<file path="config.mk">
export PLATFORM = ihp-sg13g2
export DESIGN_NAME = spi_master_multi
export DESIGN_NICKNAME = d
export VERILOG_FILES = /design/src/rtl/spi_master_multi.sv
export SDC_FILE = /design/constraint.sdc
export NUM_CORES = 1
export LEC_CHECK = 0
export BUFFER_PORTS_ARGS = -buffer_cell sg13g2_buf_2
export CAP_MARGIN = 20
export CORE_MARGIN = 18
export CORE_UTILIZATION = 55
export CTS_BUF_LIST = sg13g2_buf_4
export CTS_CLUSTER_DIAMETER = 150
export DETAILED_ROUTE_END_ITERATION = 16
export MAX_ROUTING_LAYER = Metal4
export PLACE_DENSITY = 0.85
export SETUP_SLACK_MARGIN = 0.02
export SYNTH_ARGS = -nofsm -noshare
export SYNTH_HDL_FRONTEND = slang
export SYNTH_SLANG_ARGS = --single-unit
</file>
<file path="constraint.sdc">
create_clock -name Clk -period 1.9 [get_ports Clk]
set_clock_uncertainty 0.15 [all_clocks]
set_input_delay 0.285 -clock Clk [delete_from_list [all_inputs] [get_ports Clk]]
set_output_delay 0.285 -clock Clk [all_outputs]
set_load 0.1 [all_outputs]
</file>
<file path="src/rtl/spi_master_multi.sv">
// SPI master with selectable chip-select, run-time CPOL/CPHA and clock divider.
// One frame per Start: LEAD half-period, 2*DATA_W SCLK half-periods, TRAIL half-period.
module spi_master_multi #(
  parameter int DATA_W = 8,
  parameter int NUM_CS = 4,
  parameter int DIV_W  = 8,
  localparam int CS_W  = (NUM_CS > 1) ? $clog2(NUM_CS) : 1
) (
  input  logic              Clk,
  input  logic              Rst_n,
  input  logic              Start,
  output logic              Ready,
  input  logic [DATA_W-1:0] TxData,
  input  logic [CS_W-1:0]   CsSel,
  input  logic              Cpol,
  input  logic              Cpha,
  input  logic [DIV_W-1:0]  ClkDiv,
  output logic [DATA_W-1:0] RxData,
  output logic              RxValid,
  output logic              SCLK,
  output logic [NUM_CS-1:0] CS_n,
  output logic              MOSI,
  input  logic              MISO
);

  localparam int EDGE_W = $clog2(2 * DATA_W);
  localparam logic [EDGE_W-1:0] LAST_EDGE = EDGE_W'(2 * DATA_W - 1);

  typedef enum logic [1:0] {IDLE, LEAD, SHIFT, TRAIL} state_t;

  state_t              state;
  logic [DIV_W-1:0]    div_cnt;
  logic [DIV_W-1:0]    div_q;
  logic [EDGE_W-1:0]   edge_cnt;
  logic                cpha_q;
  logic [DATA_W-1:0]   tx_sh;
  logic [DATA_W-1:0]   rx_sh;

  logic half_end;
  logic sclk_edge;
  logic leading;
  logic launch;
  logic capture;
  logic accept;

  function automatic logic [NUM_CS-1:0] cs_decode(input logic [CS_W-1:0] sel);
    logic [NUM_CS-1:0] m;
    m = '1;
    for (int i = 0; i < NUM_CS; i++)
      if (int'(sel) == i) m[i] = 1'b0;
    return m;
  endfunction

  // Counting up to div_q inclusive keeps the all-ones divider inside DIV_W bits.
  always_comb begin
    half_end  = (div_cnt == div_q);
    sclk_edge = (state == SHIFT) && half_end;
    leading   = ~edge_cnt[0];
    launch    = sclk_edge && (cpha_q ? leading : ~leading);
    capture   = sclk_edge && (cpha_q ? ~leading : leading);
    accept    = (state == IDLE) && Start;
  end

  always_ff @(posedge Clk) begin
    if (accept)
      tx_sh <= Cpha ? TxData : (TxData << 1);
    else if (launch)
      tx_sh <= tx_sh << 1;
    if (capture)
      rx_sh <= {rx_sh[DATA_W-2:0], MISO};
  end

  always_ff @(posedge Clk or negedge Rst_n) begin
    if (!Rst_n) begin
      state    <= IDLE;
      div_cnt  <= '0;
      div_q    <= '0;
      edge_cnt <= '0;
      cpha_q   <= 1'b0;
      SCLK     <= 1'b0;
      CS_n     <= '1;
      MOSI     <= 1'b0;
      Ready    <= 1'b1;
      RxValid  <= 1'b0;
      RxData   <= '0;
    end else begin
      RxValid <= 1'b0;
      case (state)
        IDLE: begin
          if (Start) begin
            state    <= LEAD;
            div_cnt  <= '0;
            edge_cnt <= '0;
            div_q    <= ClkDiv;
            cpha_q   <= Cpha;
            SCLK     <= Cpol;
            CS_n     <= cs_decode(CsSel);
            MOSI     <= Cpha ? 1'b0 : TxData[DATA_W-1];
            Ready    <= 1'b0;
          end
        end
        LEAD: begin
          if (half_end) begin
            div_cnt <= '0;
            state   <= SHIFT;
          end else begin
            div_cnt <= div_cnt + DIV_W'(1);
          end
        end
        SHIFT: begin
          if (half_end) begin
            div_cnt  <= '0;
            SCLK     <= ~SCLK;
            edge_cnt <= edge_cnt + EDGE_W'(1);
            if (launch) MOSI <= tx_sh[DATA_W-1];
            if (edge_cnt == LAST_EDGE) state <= TRAIL;
          end else begin
            div_cnt <= div_cnt + DIV_W'(1);
          end
        end
        TRAIL: begin
          if (half_end) begin
            div_cnt <= '0;
            state   <= IDLE;
            CS_n    <= '1;
            MOSI    <= 1'b0;
            Ready   <= 1'b1;
            RxValid <= 1'b1;
            RxData  <= rx_sh;
          end else begin
            div_cnt <= div_cnt + DIV_W'(1);
          end
        end
        default: state <= IDLE;
      endcase
    end
  end

endmodule

</file>
## Word level (Yosys, flattened, before mapping)

Index checks and enable logic that the tools add are counted.

- Bits in registers: 55
- Output and inout port bits: 16

- $add $sub $neg: 2
- Eq/ne operators: 14
- Muxes and demuxes: 38
- Bitwise gates (word level): 2
- Reductions and logical operators: 17

Operators by type and width:

| kind | count |
|---|---|
| 2-to-1 mux 8 bit | 5 |
| 2-to-1 mux 1 bit | 17 |
| 2-to-1 mux 4 bit | 4 |
| one-hot mux 4 bit (2 select lines) | 2 |
| one-hot mux 8 bit (2 select lines) | 1 |
| 2-to-1 mux 2 bit | 5 |
| inequality test 2 bit, second input constant | 5 |
| AND reduction 5 bit | 2 |
| adder 8 x 1 -> 8 bit, second input constant | 1 |
| == test 2 bit, second input constant | 4 |
| == test 8 bit | 1 |
| one-hot mux 2 bit (4 select lines) | 1 |
| AND reduction 3 bit | 2 |
| nonzero test 2 bit | 3 |
| adder 4 x 1 -> 4 bit, second input constant | 1 |
| == test 2 x 1 -> 1 bit, second input constant | 2 |
| == test 4 bit, second input constant | 1 |
| logical AND 1 bit | 4 |
| zero test 2 bit | 2 |
| one-hot mux 1 bit (2 select lines) | 2 |
| AND reduction 2 bit | 2 |
| one-hot mux 1 bit (3 select lines) | 1 |
| nonzero test 3 bit | 1 |
| OR reduction 3 bit | 1 |
| 2 further kinds | 3 |

## Logic depth before layout (Yosys ltp)

Gate-level depths: netlist of the first run.

- Word-level depth: 6
- Depth in mapped cells: 7

## Worst setup path before layout of the first run

OpenSTA, ideal clock, no wires.

- Path kind: register -> register
- Start point: reg div_cnt[4]
- End point: reg tx_sh[1]
- Library setup time: 0.122 ns
- Arrival time: 1.229 ns
- Data required time: 1.628 ns
- Setup slack: 0.399 ns
- Stages on the path, launching flop included: 7
- Path buffers: 1
- Clock period less this slack: 1.501 ns
- Cells stage by stage: dfrbpq_1 > xnor2_1 > nand4_1 > buf_4 > nor4_2 > mux2_1 > mux2_1

- Cells in the longest elaborated chain, start to end: 4

RTL lines:

| item | line | source |
|---|---|---|
| start, declared | 32 | `logic [DIV_W-1:0] div_cnt;` |
| start signal, assigned | 107 | `div_cnt <= div_cnt + DIV_W'(1);` |
| start signal, assigned | 118 | `div_cnt <= div_cnt + DIV_W'(1);` |
| start signal, assigned | 131 | `div_cnt <= div_cnt + DIV_W'(1);` |
| == test 8 bit | 56 | `half_end = (div_cnt == div_q);` |
| logical AND 1 bit | 57 | `sclk_edge = (state == SHIFT) && half_end;` |
| logical AND 1 bit | 59 | `launch = sclk_edge && (cpha_q ? leading : ~leading);` |
| nonzero test 2 bit (no line) | -- |  |
| end signal, assigned | 66 | `tx_sh <= Cpha ? TxData : (TxData << 1);` |
| end signal, assigned | 68 | `tx_sh <= tx_sh << 1;` |
| end, declared | 36 | `logic [DATA_W-1:0] tx_sh;` |

Every way passes these cells.
A chain may end at the register's enable or synchronous reset.

## Final worst setup path of the first run

- Start point: reg div_cnt[2]
- End point: reg div_cnt[2]

- Cells in the longest elaborated chain, start to end: 3
- Elaborated cells on any way between the ends: 4
- Classes of those cells: 1 x add/sub; 1 x eq/ne; 2 x mux

RTL lines:

| item | line | source |
|---|---|---|
| adder 8 x 1 -> 8 bit / == test 8 bit (equally long branches) | -- |  |
| 2-to-1 mux 8 bit * | 103, 111, 122 |  |
| one-hot mux 8 bit (2 select lines) * | 88 | `case (state)` |

Every way passes the cells marked *; elsewhere a longest branch is shown, timed or not.

==> results of run 1 <==
-- placed cells by master (no fill, tap or decap), types with 2 or more instances in the layout --
| master | instances |
|---|---|
| xnor2_1 | 14 |
| nand2b_1 | 7 |
| nor2_1 | 16 |
| buf_1 | 23 |
| nor3_1 | 8 |
| xor2_1 | 4 |
| mux2_1 | 45 |
| nand4_1 | 6 |
| a221oi_1 | 2 |
| buf_4 | 9 |
| nand3_1 | 6 |
| and2_1 | 4 |
| a21o_1 | 2 |
| tiehi | 16 |
| inv_1 | 10 |
| dfrbpq_1 | 55 |
| nand2_1 | 8 |
| buf_2 | 39 |
| a21oi_1 | 6 |
| o21ai_1 | 8 |
-- worst max-delay path by stage --
stage                           start                endpoint  slack [ps]
6_report       div_cnt[2]$_DFFE_PN0P_  div_cnt[2]$_DFFE_PN0P_         230
3_5_place_dp   div_cnt[2]$_DFFE_PN0P_  div_cnt[2]$_DFFE_PN0P_         250
2_1_floorplan  div_cnt[4]$_DFFE_PN0P_      tx_sh[1]$_DFFE_PP_         400
4_1_cts        div_cnt[2]$_DFFE_PN0P_  div_cnt[2]$_DFFE_PN0P_         230
3_3_place_gp   div_cnt[2]$_DFFE_PN0P_  div_cnt[4]$_DFFE_PN0P_         290
5_1_grt        div_cnt[2]$_DFFE_PN0P_      tx_sh[7]$_DFFE_PP_          90
-- logic make-up after synthesis --
kind of cell,Yosys count,share of synthesized area [%]
AOI/OAI and AO/OA,19,4.07
xor gates and xnor gates,18,5.53
buffers and inverters,20,3.38
DFF,55,57.0
muxes,45,17.3
other,1,0.153
and+or+nand+nor,65,12.6
-- per-stage QoR --
step           utilization (%)  area [sq um]  total power, mW
6_report                  64.4          5380             3.33
5_1_grt                   64.4          5380             3.48
4_1_cts                   64.4          5380             3.35
3_5_place_dp              62.8          5250             2.94
3_3_place_gp              62.8          5250             2.91
2_1_floorplan                -          4840             2.75
-- state kept, by name, summed over array words and instances, names as in the netlist --
name and count:
MOSI 1, rx_sh 8, SCLK 1, div_q 8, div_cnt 8, state 2
edge_cnt 4, Ready 1, RxData 8, cpha_q 1, CS_n 4, tx_sh 8
RxValid 1
-- critical path, stage by stage, from the launching register on --
cell	delay, ps
dfrbpq_1	240
xnor2_1	120
nand4_1	290
buf_1	160
or2_2	160
o21ai_1	170
buf_1	180
nor2_1	70
-- power breakdown --
group,total (mW),internal [mW],switching [mW]
Combinational,0.845,0.359,0.486
Sequential,2.07,1.95,0.120
Clock,0.407,0.176,0.231
Total,3.33,2.49,0.837
-- layer usage --
metal	vias up	routed length (um)	track usage (%)
Metal1	947	-	-
Metal2	787	3880	16.7
Metal3	22	3180	10.4
Metal4	0	78	0.146
Metal5	-	0	-
-- cell type report --
cell class / instances / area [sq um] / share of cell area [%]
clock buffers: 9 / 131 / 2.43
clock inverters: 1 / 5.44 / 0.101
inverters: 9 / 49.0 / 0.910
multi-input cells: 147 / 1870 / 34.7
flip-flops and latches: 55 / 2690 / 50.1
tie cells: 16 / 116 / 2.16
repair buffers: 62 / 521 / 9.67
==> flow_metrics.env, run 1 <==
export IMPL_synth_main_ff_cell="dfrbpq_1"
export IMPL_crit_fanout=7
export IMPL_critPathRequiredTime_ps=1870
export IMPL_grt_max_degree=9
export IMPL_hpwl_um=5570
export IMPL_fin_setup_tns_ps=0
export IMPL_leakage_nw=216
export IMPL_synth_seq_cells=55
export IMPL_syn_cell_area_sq_mm=0.00473
export IMPL_dp_cells=289
export IMPL_tightestPinTransition_ps=301
export IMPL_holdPathEnd="SCLK$_DFFE_PN0P_"
export IMPL_synth_area_top_cells="dfrbpq_1, mux2_1, xnor2_1"
export IMPL_period_share_pct=87.8
export IMPL_synth_area_leader_cell="dfrbpq_1"
export IMPL_yosys_top_cells_count="dfrbpq_1, mux2_1, nor2_1"
export IMPL_synth_top_cell_area_share_pct=57.0
export IMPL_status="finished clean"
export IMPL_hold_violations=0
export IMPL_worstHoldPathType="in2reg"
export IMPL_fp_dieArea_sq_mm=0.0166
export IMPL_fillers=404
export IMPL_synth_most_common_cell="dfrbpq_1"
export IMPL_clock_latency_ps=230
export IMPL_grt_pass1_wl_um=12200
export IMPL_avgSynthCellArea_sq_um=21.2
export IMPL_gp_congestion=0.605
export IMPL_ios=40
export IMPL_drc=0
export IMPL_gr_total_overflow=0
export IMPL_start_util_pct=56.6
export IMPL_critical_path_arrival_ps=1640
export IMPL_n_antenna_cell=0
export IMPL_endpoint_kind="flop"
export IMPL_ys_seq_area_share_pct=57.0
export IMPL_syn_inst=223
export IMPL_clock_sinks=55
export IMPL_drv_fanout=0
export IMPL_dr_pass1_iters=4
export IMPL_cts_tree="built"
export IMPL_min_from="Cpol"
export IMPL_hold_depth=3
export IMPL_nWellTaps=0
export IMPL_drv_slew=0
export IMPL_area_growth_pct=13.9
export IMPL_ys_types=31
export IMPL_maxCapViolations=0
export IMPL_antenna_left=0
export IMPL_dr_total_vias=1756
export IMPL_die_height_um=129
export IMPL_grt_pass1_vias=2003
export IMPL_routed_wl_um=7140
export IMPL_yosys_warnings=1
export IMPL_slew_headroom_pct=88.0
export IMPL_fmax_mhz=599
export IMPL_h_tree_depth=3
export IMPL_reg2reg_slack_ps=230
export IMPL_numCtsBuffers=9
export IMPL_drive_gt1_share_pct=17.1
export IMPL_reg2reg_from="div_cnt[2]$_DFFE_PN0P_"
export IMPL_routedWlPerCell_um=23.9
export IMPL_r2r_end="div_cnt[2]$_DFFE_PN0P_"
export IMPL_coreArea_sq_mm=0.00836
export IMPL_powerDensity_mw_per_mm2=618
export IMPL_antenna_found_initial=0
export IMPL_timing_final_ws_setup_ps=231
export IMPL_postCtsResizedCells=0
export IMPL_setup_viol_count_final=0
export IMPL_start_kind="flop"
export IMPL_grt_setup_unrepaired="no"
export IMPL_period_needed_ps=1670
export IMPL_clock_path_buffers=2
export IMPL_reg2reg_depth=7
export IMPL_critPathKind="reg2reg"
export IMPL_clock_root_buffer="buf_4"
export IMPL_hold_buffers=0
export IMPL_hold_slack_ps=71.0
export IMPL_finalNonFillerCells=299
export IMPL_die_x_um=129
export IMPL_groute_usage_overall_pct=9.21
export IMPL_place_ws_ps=253
export IMPL_row_count=24
export IMPL_viasPerCell=5.87
export IMPL_ir_drop_uv=5280
export IMPL_postCtsSetupBuffers=0
export IMPL_drtIter0Drc=59
export IMPL_clk_pin_slew_ps=50
export IMPL_fin_nets=324
export IMPL_io_buffers=39
(Power assumes the default switching activity.)
==> run 2: changes to the inputs <==
--- a/config.mk
+++ b/config.mk
@@ -6,14 +6,13 @@
 export NUM_CORES = 1
 export LEC_CHECK = 0
 export BUFFER_PORTS_ARGS = -buffer_cell sg13g2_buf_2
-export CAP_MARGIN = 20
 export CORE_MARGIN = 18
 export CORE_UTILIZATION = 55
 export CTS_BUF_LIST = sg13g2_buf_4
 export CTS_CLUSTER_DIAMETER = 150
 export DETAILED_ROUTE_END_ITERATION = 16
 export MAX_ROUTING_LAYER = Metal4
-export PLACE_DENSITY = 0.85
+export PLACE_DENSITY = 0.89
 export SETUP_SLACK_MARGIN = 0.02
 export SYNTH_ARGS = -nofsm -noshare
 export SYNTH_HDL_FRONTEND = slang
==> run 2 against run 1 <==
  * Final cell count down 0.33%
  * Core utilization down 0.087 points
  * Flip-flop and latch count unchanged
  * Critical path depth unchanged
  * Global-route usage down 0.57 points
  * Setup slack worse by 11 ps
  * Critical endpoint unchanged
==> flow_metrics.env, run 2 (same netlist as run 1, synthesis figures left out) <==
export IMPL_critical_path_arrival_ps=1640
export IMPL_setup_viol_count_final=0
export IMPL_crit_chain="xnor2_1 -> nand4_1 -> buf_1 -> or2_2 -> o21ai_1 -> buf_1 -> nor2_1"
export IMPL_fp_dieArea_sq_mm=0.0166
export IMPL_fillers=409
export IMPL_die_x_um=129
export IMPL_grt_pass1_vias=1817
export IMPL_gr_total_overflow=0
export IMPL_n_antenna_cell=0
export IMPL_dr_pass1_iters=4
export IMPL_hold_buffers=0
export IMPL_gp_congestion=0.582
export IMPL_hold_depth=3
export IMPL_final_common_cell="dfrbpq_1"
export IMPL_ir_drop_uv=6290
export IMPL_dp_cells=288
export IMPL_powerDensity_mw_per_mm2=617
export IMPL_endpoint_kind="flop"
export IMPL_hold_violations=0
export IMPL_leakage_nw=215
export IMPL_start_kind="flop"
export IMPL_layout_common_cells="dfrbpq_1, mux2_1, buf_2"
export IMPL_clock_sinks=55
export IMPL_dpl_cell_area_sq_mm=0.00524
export IMPL_antenna_left=0
export IMPL_groute_usage_overall_pct=8.64
export IMPL_clock_latency_ps=230
export IMPL_clk_pin_slew_ps=50
export IMPL_tightestPinTransition_ps=284
export IMPL_min_from="TxData[0]"
export IMPL_clock_path_buffers=2
export IMPL_maxCapViolations=0
export IMPL_hpwl_um=5550
export IMPL_drv_slew=0
export IMPL_gr_usage_metal3_pct=8.89
export IMPL_grt_pass1_wl_um=11200
export IMPL_period_needed_ps=1680
export IMPL_dr_total_vias=1751
export IMPL_r2r_end="div_cnt[2]$_DFFE_PN0P_"
export IMPL_postCtsSetupBuffers=0
export IMPL_period_share_pct=88.4
export IMPL_grt_setup_unrepaired="no"
export IMPL_drive_gt1_share_pct=17.1
export IMPL_fin_util_pct=64.3
export IMPL_fmax_mhz=595
export IMPL_routedWlPerCell_um=23.5
export IMPL_cts_tree="built"
export IMPL_total_power_mw=3.32
export IMPL_drc=0
export IMPL_io_buffers=39
export IMPL_critPathRequiredTime_ps=1860
export IMPL_place_ws_ps=236
export IMPL_hold_slack_ps=73.2
export IMPL_start_util_pct=56.6
export IMPL_crit_fanout=7
export IMPL_reg2reg_slack_ps=220
export IMPL_nWellTaps=0
export IMPL_clock_root_buffer="buf_4"
export IMPL_path_depth=7
export IMPL_area_growth_pct=13.7
export IMPL_die_height_um=129
export IMPL_reg2reg_depth=7
export IMPL_coreArea_sq_mm=0.00836
export IMPL_holdPathEnd="tx_sh[0]$_SDFFCE_PN0P_"
export IMPL_viasPerCell=5.88
export IMPL_grtUsagemetal2_pct=16.9
export IMPL_fin_setup_tns_ps=0
export IMPL_fin_nets=323
export IMPL_critPathKind="reg2reg"
export IMPL_timing_final_ws_setup_ps=220
export IMPL_finalNonFillerCells=298
export IMPL_ios=40
export IMPL_grt_max_degree=9
export IMPL_routed_wl_um=6990
export IMPL_h_tree_depth=3
export IMPL_top_usage_layer="Metal2"
export IMPL_slowest_stage="nand4_1"
export IMPL_cp_top_family="simple AND/OR/NAND/NOR gates"
export IMPL_drv_fanout=0
export IMPL_final_area_sq_mm=0.00538
export IMPL_reg2reg_from="div_cnt[4]$_DFFE_PN0P_"
export IMPL_slew_headroom_pct=88.7
export IMPL_critPathMaxStageDelay_ps=280
export IMPL_worstHoldPathType="in2reg"
export IMPL_drtIter0Drc=95
export IMPL_numCtsBuffers=9
export IMPL_cp_common_cell="buf_1"
export IMPL_cp_num_buf_inv=2
export IMPL_row_count=24
export IMPL_postCtsResizedCells=0
export IMPL_status="finished clean"
export IMPL_antenna_found_initial=0
export IMPL_grtUsagemetal4_pct=0.0584
## run 2: cell count changes in the layout (fill, tap and decap cells not counted), sizes merged
cell,delta
buf,-1
## run 2: area by class of cell
type / count / area (sq um) / area share, %
timing repair buffer: 61 / 513 / 9.55
multi-input combinational: 147 / 1870 / 34.7
clock inverter: 1 / 5.44 / 0.101
sequential: 55 / 2690 / 50.1
inverter: 9 / 49.0 / 0.911
clock buffer: 9 / 131 / 2.43
tie: 16 / 116 / 2.16
## run 2: per-layer routing
layer	wire length, um	vias up
Metal1	-	951
Metal2	3800	758
Metal3	2990	42
Metal4	208	0
Metal5	0	-
## run 2: worst max-delay path by stage
stage / from / endpoint / slack (ps)
3_5_place_dp: div_cnt[4]$_DFFE_PN0P_ / div_cnt[2]$_DFFE_PN0P_ / 240
5_1_grt: div_cnt[4]$_DFFE_PN0P_ / div_cnt[2]$_DFFE_PN0P_ / 80
3_3_place_gp: div_cnt[4]$_DFFE_PN0P_ / RxData[3]$_DFFE_PN0P_ / 310
2_1_floorplan: div_cnt[4]$_DFFE_PN0P_ / tx_sh[1]$_DFFE_PP_ / 400
6_report: div_cnt[4]$_DFFE_PN0P_ / div_cnt[2]$_DFFE_PN0P_ / 220
4_1_cts: div_cnt[4]$_DFFE_PN0P_ / div_cnt[2]$_DFFE_PN0P_ / 220
## run 2: tightest hold or removal path, cell delays in order
cell and delay [ps]:
buf_2 60, nand3_1 40, o21ai_1 40
## run 2: where the power goes
group	internal [mW]	switching (mW)	total [mW]
clock network	0.176	0.229	0.405
logic	0.359	0.481	0.840
registers	1.95	0.118	2.07
total	2.49	0.828	3.32
==> run 3: changes to the inputs <==
--- a/config.mk
+++ b/config.mk
@@ -12,7 +12,7 @@
 export CTS_CLUSTER_DIAMETER = 150
 export DETAILED_ROUTE_END_ITERATION = 16
 export MAX_ROUTING_LAYER = Metal4
-export PLACE_DENSITY = 0.89
+export PLACE_DENSITY = 0.79
 export SETUP_SLACK_MARGIN = 0.02
 export SYNTH_ARGS = -nofsm -noshare
 export SYNTH_HDL_FRONTEND = slang
==> run 3 against run 2 <==
  * Register-to-register slack barely moved
  * Power fell by 0.28%
  * Clock power barely moved
  * Core utilization did not move
  * Die area did not move
  * Largest cell class unchanged
  * Flip-flop and latch count did not move
  * Sequential power barely moved
  * Final cell count did not move
  * Non-clock buffer count did not move
==> flow_metrics.env, run 3 (same netlist as run 1, synthesis figures left out) <==
export IMPL_setup_viol_count_final=0
export IMPL_status="finished clean"
export IMPL_routed_wl_um=6900
export IMPL_n_antenna_cell=0
export IMPL_final_area_sq_mm=0.00538
export IMPL_slew_headroom_pct=85.4
export IMPL_power_switching_mw=0.818
export IMPL_final_common_cell="dfrbpq_1"
export IMPL_switching_share_pct=24.7
export IMPL_crit_fanout=8
export IMPL_routed_wl_metal3_um=3200
export IMPL_slowest_stage="nand4_1"
export IMPL_seqPwrFrac_pct=62.7
export IMPL_fillers=416
export IMPL_clk_pin_slew_ps=50
export IMPL_metal2_length_um=3650
export IMPL_drc=0
export IMPL_antenna_left=0
export IMPL_numCtsBuffers=9
export IMPL_leakage_nw=215
export IMPL_drtIter0Drc=99
export IMPL_critical_path_arrival_ps=1660
export IMPL_pwr_share_clk_pct=12.3
export IMPL_ios=40
export IMPL_critPathMaxStageDelay_ps=340
export IMPL_clock_root_buffer="buf_4"
export IMPL_maxCapViolations=0
export IMPL_start_util_pct=56.6
export IMPL_drv_slew=0
export IMPL_drv_fanout=0
export IMPL_clock_sinks=55
export IMPL_critPathRequiredTime_ps=1870
export IMPL_fp_dieArea_sq_mm=0.0166
export IMPL_fin_nets=323
export IMPL_groute_usage_overall_pct=8.68
export IMPL_hold_violations=0
export IMPL_critPathKind="reg2reg"
export IMPL_dr_total_vias=1720
export IMPL_cts_tree="built"
export IMPL_crit_chain="xnor2_1 -> nand4_1 -> nor4_2 -> buf_1 -> mux2_1 -> mux2_1"
export IMPL_clock_latency_ps=230
export IMPL_h_tree_depth=3
export IMPL_fmax_mhz=593
export IMPL_viasPerCell=5.77
export IMPL_clock_path_buffers=2
export IMPL_tightestPinTransition_ps=367
export IMPL_worstHoldPathType="in2reg"
export IMPL_cp_top_family="simple AND/OR/NAND/NOR gates"
export IMPL_p_int_mw=2.49
export IMPL_cp_num_buf_inv=1
export IMPL_fin_setup_tns_ps=0
export IMPL_grt_max_degree=9
export IMPL_start_kind="flop"
export IMPL_coreArea_sq_mm=0.00836
export IMPL_ir_drop_uv=4660
export IMPL_finalNonFillerCells=298
export IMPL_period_share_pct=88.7
export IMPL_p_comb_share_pct=25.0
export IMPL_dp_cells=288
export IMPL_die_height_um=129
export IMPL_period_needed_ps=1690
export IMPL_routedWlPerCell_um=23.2
export IMPL_postCtsResizedCells=0
export IMPL_dr_pass1_iters=4
export IMPL_nWellTaps=0
export IMPL_io_buffers=39
export IMPL_endpoint_kind="flop"
export IMPL_total_power_mw=3.31
export IMPL_grt_setup_unrepaired="no"
export IMPL_row_count=24
export IMPL_antenna_found_initial=0
export IMPL_dpl_cell_area_sq_mm=0.00524
export IMPL_metal4_length_um=53
export IMPL_grt_pass1_wl_um=11200
export IMPL_gp_congestion=0.596
export IMPL_drive_gt1_share_pct=17.1
export IMPL_hpwl_um=5310
export IMPL_layout_common_cells="dfrbpq_1, mux2_1, buf_2"
export IMPL_gr_total_overflow=0
export IMPL_area_growth_pct=13.7
export IMPL_hold_buffers=0
export IMPL_die_x_um=129
export IMPL_cp_common_cell="mux2_1"
export IMPL_grt_pass1_vias=1943
export IMPL_postCtsSetupBuffers=0
export IMPL_powerDensity_mw_per_mm2=615
run 3: cell counts in the layout (fill, tap and decap cells not counted):
No cell type changed its count.
run 3: per-layer routing:
metal   global-route usage [%]  vias to the layer above  part of all wire, %
Metal4                       0                        0                 0.77
Metal2                    15.1                      759                   53
Metal1                       -                      949                    -
Metal3                    10.4                       12                   46
Metal5                       -                        -                    0
run 3: worst min-delay path: stages:
cell	delay [ps]
buf_2	60
nand3_1	40
o21ai_1	40
run 3: stage by stage:
stage                     utilization (%)  hold slack, ps  worst slack, ps
after floorplan                         -             122              399
after global placement               62.7             133              260
after detailed placement             62.7             136              227
after CTS                            64.3            69.1              214
after global routing                 64.3            61.1              105
final                                64.3            80.2              214
run 3: area by class of cell:
type	instances	area (sq um)	share of cell area (%)
flip-flops and latches	55	2690	50.1
multi-input cells	147	1870	34.7
inverters	9	49.0	0.911
clock inverters	1	5.44	0.101
clock buffers	9	131	2.43
tie cells	16	116	2.16
repair buffers	61	513	9.55
run 3: worst paths after layout:
kind | start | end | slack (ps) | cells past startpoint
worst max register to register | div_cnt[4]$_DFFE_PN0P_ | tx_sh[3]$_DFFE_PP_ | 210 | 6
worst min register to register | CS_n[1]$_DFFE_PN1P_ | CS_n[1]$_DFFE_PN1P_ | 150 | 2
max in group asynchronous | Rst_n | RxData[7]$_DFFE_PN0P_ | 990 | 3
min in group asynchronous | Rst_n | div_q[3]$_DFFE_PN0P_ | 120 | 1
worst min-delay path | TxData[0] | tx_sh[0]$_SDFFCE_PN0P_ | 80 | 3
worst max-delay path | div_cnt[4]$_DFFE_PN0P_ | tx_sh[3]$_DFFE_PP_ | 210 | 6
run 3: power groups by stage:
stage / combinational, mW / clock (mW) / sequential [mW]
after floorplan: 0.637 / 0 / 2.11
after global placement: 0.814 / 0 / 2.10
after detailed placement: 0.825 / 0 / 2.10
after CTS: 0.833 / 0.425 / 2.08
after global routing: 0.904 / 0.463 / 2.10
final: 0.829 / 0.406 / 2.07
